<file path="src/rtl/drive_pkg.sv">
// Shared constants for the desired-drive pipeline.
// Defaults for widths, offsets and saturation limits.
package drive_pkg;

  localparam int DEF_TORQUE_W  = 12;
  localparam int DEF_INCLINE_W = 13;
  localparam int DEF_CUR_W     = 12;

  localparam int DEF_TORQUE_MIN = 'h380;

  localparam int INC_MIN = -512;
  localparam int INC_MAX = 511;
  localparam int INC_OFS = 256;
  localparam int LIM_MAX = 511;

  localparam int CAD_THR = 1;
  localparam int CAD_OFS = 32;

  localparam int PIPE_DEPTH = 4;

endpackage

</file>
<file path="src/rtl/drive_slew_lim.sv">
// Output stage: slew-rate limits the raw current target.
// Steps are asymmetric; not-pedaling samples fall faster.
module drive_slew_lim #(
  parameter int CUR_W      = 12,
  parameter int UP_STEP    = 64,
  parameter int DN_STEP    = 128,
  parameter int DN_STEP_NP = 512
) (
  input  logic             clk,
  input  logic             rst_n,
  input  logic             vld,
  input  logic             np,
  input  logic [CUR_W-1:0] raw,
  output logic [CUR_W-1:0] cur,
  output logic             out_vld,
  output logic             at_target
);

  localparam int W = CUR_W + 1;

  logic [W-1:0] c;
  logic [W-1:0] r;
  logic [W-1:0] up;
  logic [W-1:0] dn;
  logic [W-1:0] step;
  logic [W-1:0] nxt;

  // One guard bit keeps the sums clear of wrap at 0 and full scale
  always_comb begin
    c    = {1'b0, cur};
    r    = {1'b0, raw};
    step = np ? W'(DN_STEP_NP) : W'(DN_STEP);
    up   = c + W'(UP_STEP);
    dn   = (c > step) ? c - step : '0;
    nxt  = c;
    if (r > c) begin
      nxt = (r < up) ? r : up;
    end else begin
      nxt = (r > dn) ? r : dn;
    end
  end

  always_ff @(posedge clk or negedge rst_n) begin
    if (!rst_n) begin
      cur       <= '0;
      out_vld   <= 1'b0;
      at_target <= 1'b1;
    end else begin
      out_vld <= vld;
      if (vld) begin
        cur       <= nxt[CUR_W-1:0];
        at_target <= (nxt == r);
      end
    end
  end

endmodule

</file>
<file path="src/rtl/desired_drive_pipe.sv">
// Four-stage pipeline from conditioned sensor samples
// to a slew-limited motor current target.
module desired_drive_pipe
  import drive_pkg::*;
#(
  parameter int TORQUE_W   = DEF_TORQUE_W,
  parameter int INCLINE_W  = DEF_INCLINE_W,
  parameter int CUR_W      = DEF_CUR_W,
  parameter int TORQUE_MIN = DEF_TORQUE_MIN,
  parameter int PROD_SHIFT = 15,
  parameter int UP_STEP    = 64,
  parameter int DN_STEP    = 128,
  parameter int DN_STEP_NP = 512
) (
  input  logic                 clk,
  input  logic                 rst_n,
  input  logic                 in_vld,
  input  logic [TORQUE_W-1:0]  avg_torque,
  input  logic [4:0]           cadence,
  input  logic                 not_pedaling,
  input  logic [INCLINE_W-1:0] incline,
  input  logic [2:0]           scale,
  output logic [CUR_W-1:0]     target_curr,
  output logic                 out_vld,
  output logic                 at_target
);

  localparam int P1W = TORQUE_W + 3;
  localparam int P2W = 15;
  localparam int PW  = P1W + P2W;

  localparam logic signed [INCLINE_W-1:0] IMAX = INCLINE_W'(INC_MAX);
  localparam logic signed [INCLINE_W-1:0] IMIN = INCLINE_W'(INC_MIN);

  typedef struct packed {
    logic                np;
    logic [TORQUE_W-1:0] tq;
    logic [2:0]          sc;
    logic [8:0]          lim;
    logic [5:0]          cad;
  } s1_t;

  typedef struct packed {
    logic           np;
    logic [P1W-1:0] p1;
    logic [P2W-1:0] p2;
  } s2_t;

  typedef struct packed {
    logic             np;
    logic [CUR_W-1:0] raw;
  } s3_t;

  logic v1, v2, v3;
  s1_t  s1, s1_n;
  s2_t  s2, s2_n;
  s3_t  s3, s3_n;

  logic signed [INCLINE_W-1:0] inc_s;
  logic signed [9:0]           inc_sat;
  logic signed [10:0]          inc_fac;
  logic [PW-1:0]               prod;
  logic                        ovf;

  always_comb begin
    inc_s = incline;
    if (inc_s > IMAX) begin
      inc_sat = 10'(INC_MAX);
    end else if (inc_s < IMIN) begin
      inc_sat = 10'(INC_MIN);
    end else begin
      inc_sat = inc_s[9:0];
    end
    inc_fac = {inc_sat[9], inc_sat} + 11'(INC_OFS);

    s1_n.np = not_pedaling;
    s1_n.sc = scale;
    if (inc_fac[10]) begin
      s1_n.lim = '0;
    end else if (inc_fac > 11'(LIM_MAX)) begin
      s1_n.lim = 9'(LIM_MAX);
    end else begin
      s1_n.lim = inc_fac[8:0];
    end
    s1_n.cad = (cadence > 5'(CAD_THR))
             ? 6'(cadence) + 6'(CAD_OFS) : '0;
    s1_n.tq  = (avg_torque > TORQUE_W'(TORQUE_MIN))
             ? avg_torque - TORQUE_W'(TORQUE_MIN) : '0;
  end

  always_comb begin
    s2_n.np = s1.np;
    s2_n.p1 = P1W'(s1.tq) * P1W'(s1.sc);
    s2_n.p2 = P2W'(s1.lim) * P2W'(s1.cad);
  end

  // Anything above the output window saturates to full scale
  always_comb begin
    prod    = PW'(s2.p1) * PW'(s2.p2);
    ovf     = (prod >> (PROD_SHIFT + CUR_W)) != '0;
    s3_n.np = s2.np;
    if (s2.np) begin
      s3_n.raw = '0;
    end else if (ovf) begin
      s3_n.raw = '1;
    end else begin
      s3_n.raw = prod[PROD_SHIFT +: CUR_W];
    end
  end

  always_ff @(posedge clk or negedge rst_n) begin
    if (!rst_n) begin
      v1 <= 1'b0;
      v2 <= 1'b0;
      v3 <= 1'b0;
      s1 <= '0;
      s2 <= '0;
      s3 <= '0;
    end else begin
      v1 <= in_vld;
      v2 <= v1;
      v3 <= v2;
      if (in_vld) s1 <= s1_n;
      if (v1)     s2 <= s2_n;
      if (v2)     s3 <= s3_n;
    end
  end

  drive_slew_lim #(
    .CUR_W      (CUR_W),
    .UP_STEP    (UP_STEP),
    .DN_STEP    (DN_STEP),
    .DN_STEP_NP (DN_STEP_NP)
  ) u_slew (
    .clk       (clk),
    .rst_n     (rst_n),
    .vld       (v3),
    .np        (s3.np),
    .raw       (s3.raw),
    .cur       (target_curr),
    .out_vld   (out_vld),
    .at_target (at_target)
  );

endmodule

</file>
<file path="config.mk">
export PLATFORM = asap7
export DESIGN_NAME = desired_drive_pipe
export DESIGN_NICKNAME = d
export VERILOG_FILES = /design/src/rtl/drive_pkg.sv /design/src/rtl/drive_slew_lim.sv /design/src/rtl/desired_drive_pipe.sv
export SDC_FILE = /design/constraint.sdc
export NUM_CORES = 1
export LEC_CHECK = 0
export ABC_AREA = 1
export BUFFER_PORTS_ARGS = -buffer_cell BUFx2_ASAP7_75t_R
export CORE_MARGIN = 2
export CORE_UTILIZATION = 56
export CORNER = TC
export DETAILED_ROUTE_END_ITERATION = 8
export GPL_ROUTABILITY_DRIVEN = 0
export PLACE_DENSITY = 0.82
export SLEW_MARGIN = 20
export SYNTH_ARGS = -nofsm -noshare
export SYNTH_HDL_FRONTEND = slang
export SYNTH_SLANG_ARGS = --single-unit
</file>
<file path="constraint.sdc">
# times in ps, capacitances in fF
create_clock -name clk -period 2030 [get_ports clk]
set_clock_uncertainty 5 [all_clocks]
set_input_delay 304.5 -clock clk [delete_from_list [all_inputs] [get_ports clk]]
set_output_delay 304.5 -clock clk [all_outputs]
set_load 3 [all_outputs]
</file>
After elaboration in Yosys (flattened, before gate mapping)
Cells that the tools add are included.

Register bits after elaboration: 92. Input bits: 37. Logic and storage cells: 48.

Add/subtract/negate cells: 5. Multipliers: 3. Magnitude comparators: 9. Equal/unequal tests: 1. Multiplexer cells: 13. Reductions and logical operators: 1.

Operators with widths (count): two-way mux 13 bit (4); two-way mux 12 bit (3); multiplier 15 x 15 -> 30 bit (1); two-way mux 10 bit (3); nonzero test 30 bit (1); greater-than comparator 12 x 13 -> 1 bit (2); two-way mux 9 bit (2); multiplier 12 x 3 -> 15 bit (1); multiplier 9 x 6 -> 15 bit (1); adder 12 x 7 -> 13 bit (second input constant) (1); == test 13 x 12 -> 1 bit (1); greater-than comparator 13 x 10 -> 1 bit (second input constant) (1); < comparator 12 x 13 -> 1 bit (1); < comparator 13 x 10 -> 1 bit (second input constant) (1); subtractor 12 x 13 -> 13 bit (1); greater-than comparator 12 x 10 -> 1 bit (second input constant) (1); greater-than comparator 12 bit (1); subtractor 12 x 10 -> 12 bit (second input constant) (1); adder 10 x 10 -> 11 bit (second input constant) (1); greater-than comparator 11 x 10 -> 1 bit (second input constant) (1); adder 5 x 6 -> 6 bit (second input constant) (1); two-way mux 6 bit (1); greater-than comparator 5 x 1 -> 1 bit (second input constant) (1).

Logic depth before layout (Yosys ltp)
Gate-level depths: netlist (run 1).

Word-level depth: 7. Gate-level depth with buffers: 29.

Modules after synthesis
Synthesis (run 1) repeated with hierarchy kept, for this count alone.

Cells, all modules: 2151. Area, all modules: 236.502 sq um.

By module, submodules not included: desired_drive_pipe (instances 1, cells an instance 1757, area each 194.424 sq um, seq. area each 29.568 sq um); drive_slew_lim (instances 1, cells an instance 394, area each 42.078 sq um, seq. area each 5.307 sq um).

Worst setup path after synthesis (run 1)
OpenSTA, ideal clock, no wires.

Kind: register -> register. Start point: register s2[9] (netlist bit). End point: register s3[2] (netlist bit). Setup time: 23.1 ps. Arrival time: 818.8 ps. Data required time: 2001.9 ps. Setup slack: 1183.1 ps. Cell stages (with the launch flop): 26. Path through: DFFASRHQNx1 > BUFx2 > INVx1 > NAND2x1 > FAx1 > FAx1 > INVx1 > FAx1 > INVx1 > FAx1 > INVx1 > FAx1 > INVx1 > FAx1 > XOR2x2 > AND2x2 > AO21x1 > AO21x1 > AND4x1 > NOR2x1 > NAND3x1 > AOI21x1 > OAI21x1 > BUFx3 > OAI21x1 > NAND2x1.

Word-level cells in the longest chain between the ends: 4.

Ends and longest elaborated chain: start, declared (RTL line desired_drive_pipe.sv:56) `s2_t s2, s2_n;`; start signal, assigned (RTL line desired_drive_pipe.sv:124) `if (v1) s2 <= s2_n;`; multiplier 15 x 15 -> 30 bit (*) (RTL line desired_drive_pipe.sv:99) `prod = PW'(s2.p1) * PW'(s2.p2);`; nonzero test 30 bit (RTL line desired_drive_pipe.sv:100) `ovf = (prod >> (PROD_SHIFT + CUR_W)) != '0;`; two-way mux 12 bit (*) (RTL line desired_drive_pipe.sv:104) `end else if (ovf) begin`; two-way mux 12 bit (*) (RTL line desired_drive_pipe.sv:102) `if (s2.np) begin`; end signal, assigned (RTL line desired_drive_pipe.sv:125) `if (v2) s3 <= s3_n;`; end, declared (RTL line desired_drive_pipe.sv:57) `s3_t s3, s3_n;`.

Mark *: on every way between the ends. The rest lies on a longest branch, timed or not. A chain may end at the register's enable or synchronous reset.

Worst setup path after layout (run 1)
Start point: register s2[9] (netlist bit). End point: register s3[10] (netlist bit).

The elaborated chain is that of the path after synthesis.

==> impl_metrics.py, run 1 <==
metrics = {
    "run_status": {
        "status": "complete, no violations",
    },
    "sta": {
        "finalMaxSlewViolations": 0,
        "final_hold_viol_count": 0,
        "slew_headroom_pct": 31.0,
        "tns_ps": 0,
        "period_needed_ps": 975,
        "rsz0062_at_grt": "false",
        "setup_viol": 0,
        "max_slew.worst_pin.slew_ps": 221,
        "post-route-period-util_pct": 48.0,
        "max_freq_mhz": 1030,
    },
    "grt": {
        "grt_pass1_wl_um": 6970,
        "grt_max_degree": 67,
        "grt_pass1_vias": 14900,
        "grt_use_total_pct": 8.86,
        "globalRouteOverflowTotal": 0,
    },
    "clocking": {
        "cts_tree": "done",
        "post-cts-setup-buffers": 0,
        "cts_hold_buf": 0,
        "htreeDepth": 3,
        "clk_pin_slew_ps": 30,
        "clock_latency_ps": 72,
        "cts_buffers": 9,
        "clock-sinks": 92,
        "clock_path_buffers": 2,
        "cts_resized": 0,
        "cts_root_buffer": "BUFx4",
    },
    "synth": {
        "netlist_area_sq_um": 227,
        "yosysSeqAreaShare_pct": 15.4,
        "synthFlopType": "DFFASRHQNx1",
        "synth-seq-cells": 92,
        "synthCells": 2068,
        "synth_top_cell_by_area": "FAx1",
        "syn_avg_cell_area_sq_um": 0.110,
        "synthArstFlopShare_pct": 100,
        "synth.most_common_cell": "INVx1",
        "yosysTopAreaCellShare_pct": 18.2,
        "ys.warnings.count": 1,
        "synth_common_cells": "INVx1 (493), NOR2x1 (405), FAx1 (202), NAND2x1 (156), XOR2x2 (119)",
        "yosys-top-cells-area": "FAx1 (18%), NOR2x1 (16%), DFFASRHQNx1 (15%)",
        "ys_types": 43,
    },
    "place": {
        "portBuffers": 50,
        "dp_hpwl_um": 3660,
    },
    "drt": {
        "drc_errors": 0,
        "ant_nets": 0,
        "routed_wirelength_um": 4190,
        "vias": 15400,
        "route.m3.wl_um": 2350,
        "post_drt_wl_per_cell_um": 1.83,
        "wl_m2_um": 1290,
        "drtIter0Drc": 431,
        "dr_wl_m4_um": 425,
        "first_pass_iters": 4,
        "vias_per_cell": 6.74,
    },
    "worst_setup_path": {
        "required_ps": 2077,
        "crit_path_start_kind": "flip-flop",
        "cp.arrival_ps": 1023,
        "r2r_slack_ps": 1055,
        "crit_type": "flip-flop to flip-flop",
        "cp_max_fo": 13,
        "crit_path_end_kind": "flip-flop",
    },
    "job": {
        "maxCapViolCount": 0,
    },
    "layout": {
        "nets": 2370,
        "num_antenna_cells": 0,
        "drive_above_1_share_pct": 16.1,
        "area_growth_pct": 3.34,
    },
    "die": {
        "rows": 73,
        "io_pins": 51,
        "core_sq_um": 395,
        "die-area_sq_um": 581,
        "die_w_um": 24.1,
        "start_util_pct": 57.4,
        "dieHeight_um": 24.1,
    },
    "hold_path": {
        "hold_path_class": "flip-flop to flip-flop",
    },
}
==> cell usage in the layout (no fill, tap or decap), drive strengths merged, types with 48 or more instances in the layout <==
cell type  Yosys  layout
INV          496     500
NOR2         405     405
FA           202     202
NAND2        159     159
XOR2         120     120
AO21         119     119
DFFASRHQN     92      92
TIEHI          1      92
AND2          88      88
BUF           96      67
OAI21         48      48
==> stage by stage <==
| stage | hold slack, ps | instances | setup slack (ps) | util (%) | cell area, sq um |
|---|---|---|---|---|---|
| CTS | 62.9 | 2278 | 1061 | 59.0 | 233 |
| detailed placement | 63.9 | 2262 | 1063 | 58.5 | 231 |
| floorplan | 58.6 | 2159 | 1183 | - | 230 |
| global route | 65.1 | 2282 | 1012 | 59.3 | 234 |
| finish | 62.8 | 2282 | 1055 | 59.3 | 234 |
| global placement | 62.8 | 2262 | 1089 | 58.5 | 231 |
==> state kept, by name (all words and copies together), names as in the netlist <==
name / flops
u_slew.at_target: 1
u_slew.cur: 12
v3: 1
s1: 31
s3: 13
s2: 31
v1: 1
u_slew.out_vld: 1
v2: 1
==> logic make-up after synthesis <==
logic type | share of synthesized area (%)
buffers and inverters | 12.9
adders and majority gates | 18.3
AOI/OAI and AO/OA | 14.9
DFF | 15.4
and+or+nand+nor | 29.1
other | 0.0193
xor gates and xnor gates | 9.35
==> cell type report <==
| type | instances | area, sq um |
|---|---|---|
| multi-input combinational | 1383 | 162 |
| fill | 2013 | 161 |
| sequential | 92 | 34.9 |
| inverter | 496 | 21.8 |
| timing repair buffer | 57 | 4.86 |
| tap | 146 | 4.26 |
| tie | 92 | 4.02 |
| clock buffer | 10 | 0.991 |
| clock inverter | 6 | 0.977 |
==> final timing paths <==
path	start	endpoint	depth (start not counted)
max reg2reg	s2[9]	s3[10]	23
min	s1[28]	s1[28]	1
max	s2[9]	s3[10]	23
min reg2reg	s1[28]	s1[28]	1
min in group asynchronous	rst_n	u_slew.cur[6]	1
max in group asynchronous	rst_n	s1[12]	4
==> critical path, cell delays in order (launching register included) <==
cell         delay [ps]
DFFASRHQNx1         120
INVx1                56
NAND2x1              37
FAx1                 71
FAx1                 56
INVx1                21
FAx1                 58
INVx1                23
FAx1                 40
INVx1                20
FAx1                 54
INVx1                18
FAx1                 69
XOR2x2               55
AND2x2               31
AO21x1               30
AO21x1               23
AND4x1               32
NOR2x1               15
NAND3x1              16
AOI21x1              14
OAI21x1              34
NOR2x1               32
OAI21x1              17
==> metal layers <==
metal  track usage [%]  share of wire (%)
M3                20.6                 56
M7              0.0765              0.096
M6                   0               0.19
M2                17.9                 31
M5                1.89                2.6
M4                2.18                 10
Power of run 1 is left out: the tool's default activity adds up to more than one toggle a clock period on the data nets, which glitch-free logic cannot reach.
==> run 2, diff against run 1 <==
PLACE_DENSITY = 0.85   (was 0.82)
clock period = 800 ps   (was 2030 ps; I/O delays follow)
==> run 2 against run 1 <==
Against the previous run:
- the run now ends with setup timing unresolved
- global-route usage is 0.53 points higher
- design area is 8.3% higher
- utilization is 4.9 points higher
- count of clock-buffer cells in the layout is 1 higher
- sequential cell count stayed put
- non-clock buffer count is 197 higher
==> impl_metrics.py, run 2 (synthesis gave the netlist of run 1 again) <==
metrics = {
    "run_status": {
        "status": "finished with violations",
        "violations": "setup timing",
    },
    "sta": {
        "setup_viol": 12,
        "post-route-period-util_pct": 105,
        "max_slew.worst_pin.slew_ps": 220,
        "rsz0062_at_grt": "true",
        "fin_ws_ps": -36.9,
        "slew_headroom_pct": 31.3,
        "tns_ps": -414,
        "finalMaxSlewViolations": 0,
        "final_hold_viol_count": 0,
        "period_needed_ps": 837,
        "max_freq_mhz": 1190,
    },
    "worst_setup_path": {
        "required_ps": 847,
        "crit_path_start_kind": "flip-flop",
        "crit_type": "flip-flop to flip-flop",
        "crit_path_end_kind": "flip-flop",
        "cp.arrival_ps": 884,
        "ff2ff_path_depth": 27,
        "cp_max_fo": 7,
    },
    "layout": {
        "final_cell_mix": "INVx1 (489), NOR2x1 (400), FAx1 (202)",
        "area_growth_pct": 11.9,
        "stdcell_area_sq_um": 254,
        "nets": 2567,
        "num_antenna_cells": 0,
        "top_regs": "s1 x31, s2 x31, s3 x13",
        "drive_above_1_share_pct": 23.6,
        "nFillCells": 1790,
        "final_util_pct": 64.2,
        "layout_commonest_cell": "INVx1",
    },
    "clocking": {
        "htreeDepth": 3,
        "cts_buffers": 9,
        "cts_tree": "done",
        "clock-sinks": 92,
        "clock_latency_ps": 71,
        "clk_pin_slew_ps": 29,
        "clock_path_buffers": 2,
        "cts_root_buffer": "BUFx4",
    },
    "place": {
        "dp_hpwl_um": 3860,
        "dpl_cell_area_sq_um": 247,
        "portBuffers": 50,
    },
    "grt": {
        "grt_pass1_vias": 15900,
        "grt_max_degree": 64,
        "grt_pass1_wl_um": 7410,
        "globalRouteOverflowTotal": 0,
        "grt_use_total_pct": 9.39,
    },
    "drt": {
        "vias_per_cell": 6.61,
        "first_pass_iters": 4,
        "vias": 16400,
        "drc_errors": 0,
        "post_drt_wl_per_cell_um": 1.80,
        "drtIter0Drc": 427,
        "ant_nets": 0,
        "routed_wirelength_um": 4460,
    },
    "die": {
        "dieHeight_um": 24.1,
        "core_sq_um": 395,
        "io_pins": 51,
        "die-area_sq_um": 581,
        "start_util_pct": 57.4,
        "rows": 73,
        "die_w_um": 24.1,
    },
    "job": {
        "maxCapViolCount": 0,
    },
    "hold_path": {
        "hold_path_class": "input port to async pin",
    },
}
[run 2: changes by cell type in the layout (fill, tap and decap cells not counted), sizes merged]
cell  previous run  this run
BUF             67       265
INV            500       499
[run 2: path summary, 6_finish.rpt]
path,start,endpoint,slack (ps)
min in group clk,scale[2],s1[17],58
hold / removal,rst_n,u_slew.cur[8],49
setup / recovery,s2[3],s3[3],-37
hold reg to reg,s1[28],s1[28],62
setup reg to reg,s2[3],s3[3],-37
max in group asynchronous,rst_n,s1[28],598
[run 2: repair_timing]
item	4_1_cts	5_1_grt
pin swaps	30	40
resized for setup	5	6
setup buffers	24	6
endpoints found under the setup margin	12	12
cloned	0	0
hold buffers	0	0
[run 2: cell type report]
cell class                 count  area [sq um]  area share (%)
multi-input combinational   1383           163            64.1
sequential                    92          34.9            13.8
timing repair buffer         254          23.6            9.32
inverter                     496          21.9            8.64
tap                          146          4.26            1.68
tie                           92          4.02            1.59
clock buffer                  11          1.30           0.512
clock inverter                 5         0.904           0.357
[run 2: layer usage]
layer	vias up	GRT usage (%)	routed length, um
M1	6134	-	-
M2	9187	17.7	1300
M3	962	23.3	2670
M4	89	1.85	388
M5	2	1.84	102
M6	2	0	0
M7	-	0.105	6
[run 2: per-stage QoR]
step | instances | hold slack, ps | worst slack (ps)
floorplan | 2159 | 58.6 | 1.20
global placement | 2431 | 62.5 | -35.9
detailed placement | 2431 | 63.0 | -58.4
CTS | 2471 | 47.6 | -22.7
global route | 2479 | 43.1 | -66.3
finish | 2479 | 48.8 | -36.9
[run 2: worst max-delay path, cell delays in order, from the launching register on]
cell         delay, ps
DFFASRHQNx1         68
BUFx3               28
BUFx6f              20
NOR2x2              12
FAx1                44
INVx1               21
FAx1                48
INVx1               20
FAx1                46
INVx1               21
FAx1                55
INVx1               23
FAx1                46
INVx1               19
FAx1                60
NOR2x1              30
INVx1               18
AND3x1              30
AO221x1             34
AOI221x1            25
OAI21x1             20
AOI21x1             17
NAND2x1             20
AOI21x1             16
OAI21x1             14
BUFx6f              26
OAI21x1             12
NAND2x1             17
Power of run 2 is left out for the same reason.
